### config.mk
export PLATFORM = ihp-sg13g2
export DESIGN_NAME = enet_rcr_staged_flat
export DESIGN_NICKNAME = d
export VERILOG_FILES = /design/src/rtl/enet_rcr_staged_pkg.sv /design/src/rtl/enet_rcr_staged_if.sv /design/src/rtl/enet_rcr_staged_cfg_shadow_reg.sv /design/src/rtl/enet_rcr_staged.sv /design/src/flat_wrapper.sv
export SDC_FILE = /design/constraint.sdc
export NUM_CORES = 1
export LEC_CHECK = 0
export ABC_AREA = 1
export ABC_CLOCK_PERIOD_IN_PS = 2200
export BUFFER_PORTS_ARGS = -buffer_cell sg13g2_buf_2
export CORE_ASPECT_RATIO = 1.75
export CORE_UTILIZATION = 25
export CTS_CLUSTER_SIZE = 7
export DETAILED_ROUTE_END_ITERATION = 7
export PLACE_DENSITY = 0.42
export REMOVE_ABC_BUFFERS = 1
export SLEW_MARGIN = 30
export SYNTH_ARGS = -nofsm -noshare
export SYNTH_HDL_FRONTEND = slang
export SYNTH_SLANG_ARGS = --single-unit
export TNS_END_PERCENT = 30
### constraint.sdc
create_clock -name rx_clk -period 2.2 [get_ports rx_clk]
set_input_delay 0.33 -clock rx_clk [delete_from_list [all_inputs] [get_ports rx_clk]]
set_output_delay 0.33 -clock rx_clk [all_outputs]
set_load 0.02 [all_outputs]
### src/rtl/enet_rcr_staged_pkg.sv
// enet_pkg: shared constants, FSM encoding and mask helpers for the staged ENET RCR/ECR block.
package enet_pkg;

    localparam int RCR_DRT    = 1;
    localparam int RCR_PROM   = 3;
    localparam int RCR_BC_REJ = 4;
    localparam int RCR_FCE    = 5;
    localparam int RCR_PADEN  = 12;
    localparam int RCR_PAUFWD = 13;
    localparam int RCR_CRCFWD = 14;
    localparam int RCR_CFEN   = 15;
    localparam int RCR_MAX_FL = 16;
    localparam int RCR_NLC    = 30;

    localparam int ECR_RESET    = 0;
    localparam int ECR_ETHER_EN = 1;
    localparam int ECR_MII_SEL  = 3;

    localparam int ENET_RST_MAX_FL = 1518;

    localparam logic [31:0] ECR_FIELDS = (32'd1 << ECR_ETHER_EN) | (32'd1 << ECR_MII_SEL);

    typedef enum logic {
        ENET_RX_IDLE  = 1'b0,
        ENET_RX_FRAME = 1'b1
    } enet_rx_state_e;

    // Storable RCR bits; everything else reads back as zero.
    function automatic logic [31:0] rcr_mask(input int max_fl_w);
        logic [31:0] m;
        m = '0;
        m[RCR_DRT]    = 1'b1;
        m[RCR_PROM]   = 1'b1;
        m[RCR_BC_REJ] = 1'b1;
        m[RCR_FCE]    = 1'b1;
        m[RCR_PADEN]  = 1'b1;
        m[RCR_PAUFWD] = 1'b1;
        m[RCR_CRCFWD] = 1'b1;
        m[RCR_CFEN]   = 1'b1;
        for (int i = 0; i < max_fl_w; i++) m[RCR_MAX_FL + i] = 1'b1;
        m[RCR_NLC]    = 1'b1;
        return m;
    endfunction

    function automatic logic [31:0] strb_mask(input logic [3:0] s);
        return {{8{s[3]}}, {8{s[2]}}, {8{s[1]}}, {8{s[0]}}};
    endfunction

endpackage

### src/rtl/enet_rcr_staged_if.sv
// enet_rcr_staged_if: register-decoder / receive-MAC side signals of the staged RCR/ECR block.
//   master: drives register writes and frame pulses, observes configuration and status.
//   slave : the register block itself.
interface enet_rcr_staged_if #(
    parameter int MAX_FL_W = 14
);
    logic                rcr_wen;
    logic                ecr_wen;
    logic [3:0]          reg_wstrb;
    logic [31:0]         reg_wdata;
    logic                rx_sof;
    logic                rx_eof;
    logic                ether_en, drt, mii_select, nlc, cfen, crcfwd, paufwd, paden, fce, bc_rej, prom;
    logic [MAX_FL_W-1:0] max_fl;
    logic [31:0]         rcr_rdata;
    logic [31:0]         ecr_rdata;
    logic                cfg_pending;
    logic                cfg_commit;
    logic                rx_busy;
    logic                rx_timeout;

    modport master (
        output rcr_wen, ecr_wen, reg_wstrb, reg_wdata, rx_sof, rx_eof,
        input  ether_en, drt, mii_select, nlc, cfen, crcfwd, paufwd, paden, fce, bc_rej, prom,
        input  max_fl, rcr_rdata, ecr_rdata, cfg_pending, cfg_commit, rx_busy, rx_timeout
    );

    modport slave (
        input  rcr_wen, ecr_wen, reg_wstrb, reg_wdata, rx_sof, rx_eof,
        output ether_en, drt, mii_select, nlc, cfen, crcfwd, paufwd, paden, fce, bc_rej, prom,
        output max_fl, rcr_rdata, ecr_rdata, cfg_pending, cfg_commit, rx_busy, rx_timeout
    );
endinterface

### src/rtl/enet_rcr_staged_cfg_shadow_reg.sv
// enet_cfg_shadow_reg: software-visible shadow register paired with a datapath-visible active copy.
//   clk, rst_n       clock, async active-low reset (both copies load RST)
//   wen_i, wdata_i   shadow load
//   commit_i         active <= shadow
//   clr_i            synchronous restore of RST into both copies, wins over everything
//   act_clr_i        bits forced low in the active copy at this edge, applied after any commit
//   shadow_o         shadow copy
//   active_o         active copy
module enet_cfg_shadow_reg #(
    parameter int           W   = 32,
    parameter logic [W-1:0] RST = '0
) (
    input  logic         clk,
    input  logic         rst_n,
    input  logic         wen_i,
    input  logic [W-1:0] wdata_i,
    input  logic         commit_i,
    input  logic         clr_i,
    input  logic [W-1:0] act_clr_i,
    output logic [W-1:0] shadow_o,
    output logic [W-1:0] active_o
);
    logic [W-1:0] shadow_q, shadow_d, active_q, active_d;

    always_comb begin
        shadow_d = clr_i ? RST : (wen_i ? wdata_i : shadow_q);
        active_d = clr_i ? RST : ((commit_i ? shadow_q : active_q) & ~act_clr_i);
    end

    always_ff @(posedge clk or negedge rst_n) begin
        if (!rst_n) begin
            shadow_q <= RST;
            active_q <= RST;
        end else begin
            shadow_q <= shadow_d;
            active_q <= active_d;
        end
    end

    assign shadow_o = shadow_q;
    assign active_o = active_q;
endmodule

### src/rtl/enet_rcr_staged.sv
// enet_rcr_staged: staged RCR/ECR configuration registers for the ENET receive MAC (rx_clk domain).
//   rx_clk, rst_n  receive clock, async active-low reset
//   bus (slave)    register writes with byte strobes, shadow readback, rx_sof/rx_eof pulses,
//                  active configuration bits, max_fl, cfg_pending, cfg_commit, rx_busy, rx_timeout
// Writes land in the shadow copy; the active copy is refreshed only while no frame is in
// flight, so the receive path never sees configuration change mid-frame.
module enet_rcr_staged
    import enet_pkg::*;
#(
    parameter int MAX_FL_W   = 14,
    parameter int RST_MAX_FL = ENET_RST_MAX_FL,
    parameter int TIMEOUT_W  = 16
) (
    input logic              rx_clk,
    input logic              rst_n,
    enet_rcr_staged_if.slave bus
);
    localparam logic [31:0]          RCR_MASK = rcr_mask(MAX_FL_W);
    localparam logic [31:0]          RCR_RST  = (32'(RST_MAX_FL) << RCR_MAX_FL) & RCR_MASK;
    localparam logic [31:0]          ECR_EN   = 32'd1 << ECR_ETHER_EN;
    localparam logic [TIMEOUT_W-1:0] CNT_ALL  = '1;

    enet_rx_state_e       state_q;
    logic [TIMEOUT_W-1:0] cnt_q, cnt_inc;
    logic                 pending_q, commit_q, timeout_q;
    logic [31:0]          strb_m, rcr_wdata, ecr_wdata, rcr_sh, rcr_act, ecr_sh, ecr_act;
    logic                 wr_rcr, wr_ecr, byte0_ecr, soft_rst, kill, commit;
    logic                 unused;

    assign strb_m    = strb_mask(bus.reg_wstrb);
    assign wr_rcr    = bus.rcr_wen && (bus.reg_wstrb != 4'h0);
    assign wr_ecr    = bus.ecr_wen && (bus.reg_wstrb != 4'h0);
    assign byte0_ecr = bus.ecr_wen && bus.reg_wstrb[0];
    assign soft_rst  = byte0_ecr && bus.reg_wdata[ECR_RESET];
    // Clearing ether_en bypasses staging so the MAC can be stopped mid-frame.
    assign kill      = byte0_ecr && !bus.reg_wdata[ECR_ETHER_EN];
    assign commit    = (state_q == ENET_RX_IDLE) && pending_q;
    assign cnt_inc   = cnt_q + TIMEOUT_W'(1);
    assign rcr_wdata = ((rcr_sh & ~strb_m) | (bus.reg_wdata & strb_m)) & RCR_MASK;
    assign ecr_wdata = ((ecr_sh & ~strb_m) | (bus.reg_wdata & strb_m)) & ECR_FIELDS;

    enet_cfg_shadow_reg #(.W(32), .RST(RCR_RST)) u_rcr (
        .clk       (rx_clk),
        .rst_n     (rst_n),
        .wen_i     (wr_rcr),
        .wdata_i   (rcr_wdata),
        .commit_i  (commit),
        .clr_i     (soft_rst),
        .act_clr_i ('0),
        .shadow_o  (rcr_sh),
        .active_o  (rcr_act)
    );

    enet_cfg_shadow_reg #(.W(32), .RST('0)) u_ecr (
        .clk       (rx_clk),
        .rst_n     (rst_n),
        .wen_i     (wr_ecr),
        .wdata_i   (ecr_wdata),
        .commit_i  (commit),
        .clr_i     (soft_rst),
        .act_clr_i (kill ? ECR_EN : 32'd0),
        .shadow_o  (ecr_sh),
        .active_o  (ecr_act)
    );

    // Frame tracker, watchdog and commit bookkeeping. A new write in the commit cycle keeps
    // pending set so it is committed on a later idle edge.
    always_ff @(posedge rx_clk or negedge rst_n) begin
        if (!rst_n) begin
            state_q   <= ENET_RX_IDLE;
            cnt_q     <= '0;
            pending_q <= 1'b0;
            commit_q  <= 1'b0;
            timeout_q <= 1'b0;
        end else if (soft_rst) begin
            state_q   <= ENET_RX_IDLE;
            cnt_q     <= '0;
            pending_q <= 1'b0;
            commit_q  <= 1'b0;
            timeout_q <= 1'b0;
        end else begin
            commit_q  <= commit;
            pending_q <= wr_rcr || wr_ecr || (pending_q && !commit);
            timeout_q <= 1'b0;
            cnt_q     <= '0;
            if (state_q == ENET_RX_IDLE) begin
                if (bus.rx_sof) state_q <= ENET_RX_FRAME;
            end else if (!bus.rx_sof) begin
                if (bus.rx_eof) begin
                    state_q <= ENET_RX_IDLE;
                end else if (cnt_inc == CNT_ALL) begin
                    state_q   <= ENET_RX_IDLE;
                    timeout_q <= 1'b1;
                end else begin
                    cnt_q <= cnt_inc;
                end
            end
        end
    end

    assign bus.drt         = rcr_act[RCR_DRT];
    assign bus.prom        = rcr_act[RCR_PROM];
    assign bus.bc_rej      = rcr_act[RCR_BC_REJ];
    assign bus.fce         = rcr_act[RCR_FCE];
    assign bus.paden       = rcr_act[RCR_PADEN];
    assign bus.paufwd      = rcr_act[RCR_PAUFWD];
    assign bus.crcfwd      = rcr_act[RCR_CRCFWD];
    assign bus.cfen        = rcr_act[RCR_CFEN];
    assign bus.max_fl      = rcr_act[RCR_MAX_FL +: MAX_FL_W];
    assign bus.nlc         = rcr_act[RCR_NLC];
    assign bus.ether_en    = ecr_act[ECR_ETHER_EN];
    assign bus.mii_select  = ecr_act[ECR_MII_SEL];
    assign bus.rcr_rdata   = rcr_sh;
    assign bus.ecr_rdata   = ecr_sh;
    assign bus.cfg_pending = pending_q;
    assign bus.cfg_commit  = commit_q;
    assign bus.rx_busy     = state_q == ENET_RX_FRAME;
    assign bus.rx_timeout  = timeout_q;

    // Unmapped storage bits are constant zero and intentionally never read.
    assign unused = ^{rcr_act, ecr_act};
endmodule

### src/flat_wrapper.sv
// flat-port wrapper written by rule: the top's interface ports become plain ports
module enet_rcr_staged_flat import enet_pkg::*;
#(
    parameter int MAX_FL_W   = 14,
    parameter int RST_MAX_FL = ENET_RST_MAX_FL,
    parameter int TIMEOUT_W  = 16
)
  (rx_clk, rst_n, bus_rcr_wen, bus_ecr_wen, bus_reg_wstrb, bus_reg_wdata, bus_rx_sof, bus_rx_eof, bus_ether_en, bus_drt, bus_mii_select, bus_nlc, bus_cfen, bus_crcfwd, bus_paufwd, bus_paden, bus_fce, bus_bc_rej, bus_prom, bus_max_fl, bus_rcr_rdata, bus_ecr_rdata, bus_cfg_pending, bus_cfg_commit, bus_rx_busy, bus_rx_timeout);
  enet_rcr_staged_if #(.MAX_FL_W(MAX_FL_W)) bus_i ();
  input logic rx_clk;
  input logic rst_n;
  input wire logic [$bits(bus_i.rcr_wen)-1:0] bus_rcr_wen;
  input wire logic [$bits(bus_i.ecr_wen)-1:0] bus_ecr_wen;
  input wire logic [$bits(bus_i.reg_wstrb)-1:0] bus_reg_wstrb;
  input wire logic [$bits(bus_i.reg_wdata)-1:0] bus_reg_wdata;
  input wire logic [$bits(bus_i.rx_sof)-1:0] bus_rx_sof;
  input wire logic [$bits(bus_i.rx_eof)-1:0] bus_rx_eof;
  output wire logic [$bits(bus_i.ether_en)-1:0] bus_ether_en;
  output wire logic [$bits(bus_i.drt)-1:0] bus_drt;
  output wire logic [$bits(bus_i.mii_select)-1:0] bus_mii_select;
  output wire logic [$bits(bus_i.nlc)-1:0] bus_nlc;
  output wire logic [$bits(bus_i.cfen)-1:0] bus_cfen;
  output wire logic [$bits(bus_i.crcfwd)-1:0] bus_crcfwd;
  output wire logic [$bits(bus_i.paufwd)-1:0] bus_paufwd;
  output wire logic [$bits(bus_i.paden)-1:0] bus_paden;
  output wire logic [$bits(bus_i.fce)-1:0] bus_fce;
  output wire logic [$bits(bus_i.bc_rej)-1:0] bus_bc_rej;
  output wire logic [$bits(bus_i.prom)-1:0] bus_prom;
  output wire logic [$bits(bus_i.max_fl)-1:0] bus_max_fl;
  output wire logic [$bits(bus_i.rcr_rdata)-1:0] bus_rcr_rdata;
  output wire logic [$bits(bus_i.ecr_rdata)-1:0] bus_ecr_rdata;
  output wire logic [$bits(bus_i.cfg_pending)-1:0] bus_cfg_pending;
  output wire logic [$bits(bus_i.cfg_commit)-1:0] bus_cfg_commit;
  output wire logic [$bits(bus_i.rx_busy)-1:0] bus_rx_busy;
  output wire logic [$bits(bus_i.rx_timeout)-1:0] bus_rx_timeout;
  assign bus_i.rcr_wen = bus_rcr_wen;
  assign bus_i.ecr_wen = bus_ecr_wen;
  assign bus_i.reg_wstrb = bus_reg_wstrb;
  assign bus_i.reg_wdata = bus_reg_wdata;
  assign bus_i.rx_sof = bus_rx_sof;
  assign bus_i.rx_eof = bus_rx_eof;
  assign bus_ether_en = bus_i.ether_en;
  assign bus_drt = bus_i.drt;
  assign bus_mii_select = bus_i.mii_select;
  assign bus_nlc = bus_i.nlc;
  assign bus_cfen = bus_i.cfen;
  assign bus_crcfwd = bus_i.crcfwd;
  assign bus_paufwd = bus_i.paufwd;
  assign bus_paden = bus_i.paden;
  assign bus_fce = bus_i.fce;
  assign bus_bc_rej = bus_i.bc_rej;
  assign bus_prom = bus_i.prom;
  assign bus_max_fl = bus_i.max_fl;
  assign bus_rcr_rdata = bus_i.rcr_rdata;
  assign bus_ecr_rdata = bus_i.ecr_rdata;
  assign bus_cfg_pending = bus_i.cfg_pending;
  assign bus_cfg_commit = bus_i.cfg_commit;
  assign bus_rx_busy = bus_i.rx_busy;
  assign bus_rx_timeout = bus_i.rx_timeout;
  enet_rcr_staged #(.MAX_FL_W(MAX_FL_W), .RST_MAX_FL(RST_MAX_FL), .TIMEOUT_W(TIMEOUT_W)) u_core (.rx_clk(rx_clk), .rst_n(rst_n), .bus(bus_i));
endmodule
==> impl_metrics.ini <==
[run_status]
status = complete, but fails checks
violations = fanout limit

[place]
place_congestion = 0.5727
post_dp_cell_area_sq_mm = 0.006858
hpwl_mm = 11.82
place.port_buffers = 87
place_inst = 481

[timing]
rsz0062_at_grt = no
drv_fanout = 1
hold_viol_final = 0
period_minus_slack_ns = 1.873
maxSlewViolCount = 0
fmax_mhz = 533.9
clock_skew_ns = 0.006782
fin_crit_sh_pct = 85.14
max-slew-margin-rel_pct = 85.74
worst_pin_slew_ns = 0.3575
finalSetupViolCount = 0
tns_ns = 0

[logic_synthesis]
synth.distinct_cells = 22
ys_ff_latch = 70
synth_top_area_share_pct = 57.79
synthesis.area_sq_mm = 0.005935
synth_top_area_cell = dfrbpq_1
ys.flop_type = dfrbpq_1
netlist_top_cells_count = dfrbpq_1 (70), inv_1 (62), nand2_1 (55), buf_1 (49), o21ai_1 (42)
synthTopCellsByArea = dfrbpq_1 (58%), nand2_1 (6.7%), o21ai_1 (6.4%), buf_1 (6.0%), inv_1 (5.7%)
synthCells = 376
yosysWarnings = 1
avgSynthCellArea_sq_um = 15.78
synth.most_common_cell = dfrbpq_1
ys_seq_area_share_pct = 57.79

[global_route]
grt_usage_pct = 5.626
grt-ovfl-total = 0
grt_max_degree = 17
grt_pass1_vias = 2938
antenna_found_initial = 0
grt_pass1_wl_mm = 21.79

[clocking]
clock_path_buffers = 2
ctsResizeCount = 0
cts_tree = built
cts.htree.levels = 4
clk_pin_slew_ns = 0.03
cts_sinks = 70
ctsHoldBuffers = 0
numCtsBuffers = 17
cts_setup_buffers = 0
ctsRootBufferMaster = buf_8
worstSkewPairLatency_ns = 0.29

[drt]
wl_mm = 14.54
vias_per_cell = 5.296
drtPass1Iterations = 4
drt-wirelength-per-cell_um = 28.51
dr.first_iter.drc_count = 130
drc = 0
vias = 2701
ant_nets = 0
metal4_length_um = 204
route.metal3.wl_mm = 6.676
metal2_length_mm = 7.657

[run]
drv_cap = 0

[floorplanning]
die_w_um = 151.5
die_area_sq_mm = 0.03617
taps = 0
coreArea_sq_mm = 0.02327
rows = 53
start_util_pct = 25.50
num_io_pins = 135
die_y_um = 238.8

[setup_path]
crit-reg2reg-launch = u_core.cnt_q[0]
worstReg2RegEnd = u_core.cnt_q[4]
crit_fanout = 8
cp-end-kind = flop
arrival_ns = 2.05
cp.required_ns = 2.37
r2r_slack_ns = 0.33
r2r_cells = 13
critPathLaunch = u_core.cnt_q[0]
startpoint_type = flop
critPathKind = flop to flop

[finish]
area_growth_pct = 29.47
diodes = 0
design_area_sq_mm = 0.007684
layout.nets = 544
drive_gt1_share_pct = 22.55
stdcell_count = 510

[pwr]
power.density_mw_per_mm2 = 524.4
p_leak_nw = 1011
peakVddDrop_mv = 5.553

[min_path]
hp-class = input port to flop
worstHoldEndpoint = u_core.u_rcr.shadow_o[4]
hp-start = bus_reg_wdata[4]
whs_path_depth = 3
==> cell families (layout without fill, tap and decap cells) <==
kind of cell / Yosys count / count (layout) / share of synthesized area [%]
buf+inv: 112 / 208 / 12.08
simple gates: 108 / 108 / 15.13
compound gates: 76 / 76 / 12.68
flops: 70 / 70 / 57.79
xor+xnor: 9 / 9 / 2.201
other cells: 1 / 39 / 0.1223
==> per-layer routing <==
| layer | vias up | global-route usage [%] | part of all wire, % |
|---|---|---|---|
| Metal5 | - | 0 | 0 |
| Metal4 | 0 | 0 | 1.4 |
| Metal3 | 24 | 8.874 | 46 |
| Metal2 | 1212 | 14.27 | 53 |
| Metal1 | 1465 | - | - |
==> report_power, final <==
group / switching [mW] / internal, mW
Clock: 0.454 / 1.10
Sequential: 0.0595 / 1.93
Combinational: 0.319 / 0.169
==> sequential cells by signal, indices dropped and copies added, names as in the netlist <==
| signal | flops |
|---|---|
| u_core.bus.cfg_pending | 1 |
| u_core.bus.cfg_commit | 1 |
| u_core.u_ecr.shadow_o | 2 |
| u_core.u_ecr.active_o | 2 |
| u_core.cnt_q | 16 |
| u_core.u_rcr.shadow_o | 23 |
| u_core.u_rcr.active_o | 23 |
| u_core.bus.rx_busy | 1 |
| u_core.bus.rx_timeout | 1 |
==> worst max-delay path, cell delays in order, from the launching register on <==
cell	delay [ns]
dfrbpq_1	0.23
nand2_2	0.12
nor2_2	0.11
nand4_1	0.14
buf_4	0.11
nor3_2	0.14
nand3_1	0.22
nor2_2	0.09
nand3_1	0.12
nand2_1	0.07
nand2_2	0.06
nor2b_2	0.17
buf_8	0.14
nor3_1	0.04
==> cell type report <==
cell class | count | area (sq um)
Multi-Input combinational cell | 193 | 1782
Tie cell | 39 | 283.0
Inverter | 62 | 337.5
Sequential cell | 70 | 3429
Timing Repair Buffer | 119 | 1049
Clock inverter | 10 | 54.43
Clock buffer | 17 | 749.3
Fill cell | 1559 | 15590
==> worst max-delay path by stage <==
stage,cells after the start,slack (ns),to
global placement,12,0.21,u_core.cnt_q[4]
finish,13,0.33,u_core.cnt_q[4]
floorplan,8,0.45,u_core.u_rcr.shadow_o[16]
detailed placement,12,0.20,u_core.cnt_q[4]
global route,13,0.11,u_core.cnt_q[4]
CTS,12,0.19,u_core.cnt_q[4]
==> placed cells by master (no fill, tap or decap) <==
master    synthesis  routed
buf_1            49      28
a21o_1            8       8
nand3_1          10      10
xnor2_1           8       8
nand2_1          55      55
buf_4             0       1
nor2_1            8       8
nand2_2           2       2
xor2_1            1       1
tielo             1      39
o21ai_1          42      42
inv_1            62      72
nor2b_2           1       1
buf_16            0      16
buf_2             0      89
a22oi_1          19      19
nor4_1            1       1
buf_8             1       2
nor3_1           18      18
a21oi_1           7       7
dfrbpq_1         70      70
nor2_2            2       2
nand2b_1          6       6
nor3_2            2       2
nand4_1           3       3
==> through the flow <==
stage          utilization, %  worst slack, ns  hold slack (ns)  total power [mW]
5_1_grt                 33.02           0.1081           0.2000             4.185
3_3_place_gp            29.47           0.2097           0.2782             2.497
2_1_floorplan               -           0.4473           0.2679             2.242
3_5_place_dp            29.47           0.2038           0.2836             2.499
4_1_cts                 32.93           0.1933           0.1995             4.073
6_report                33.02           0.3268           0.2300             4.029
Note: power is estimated with default switching activity, not from simulation.
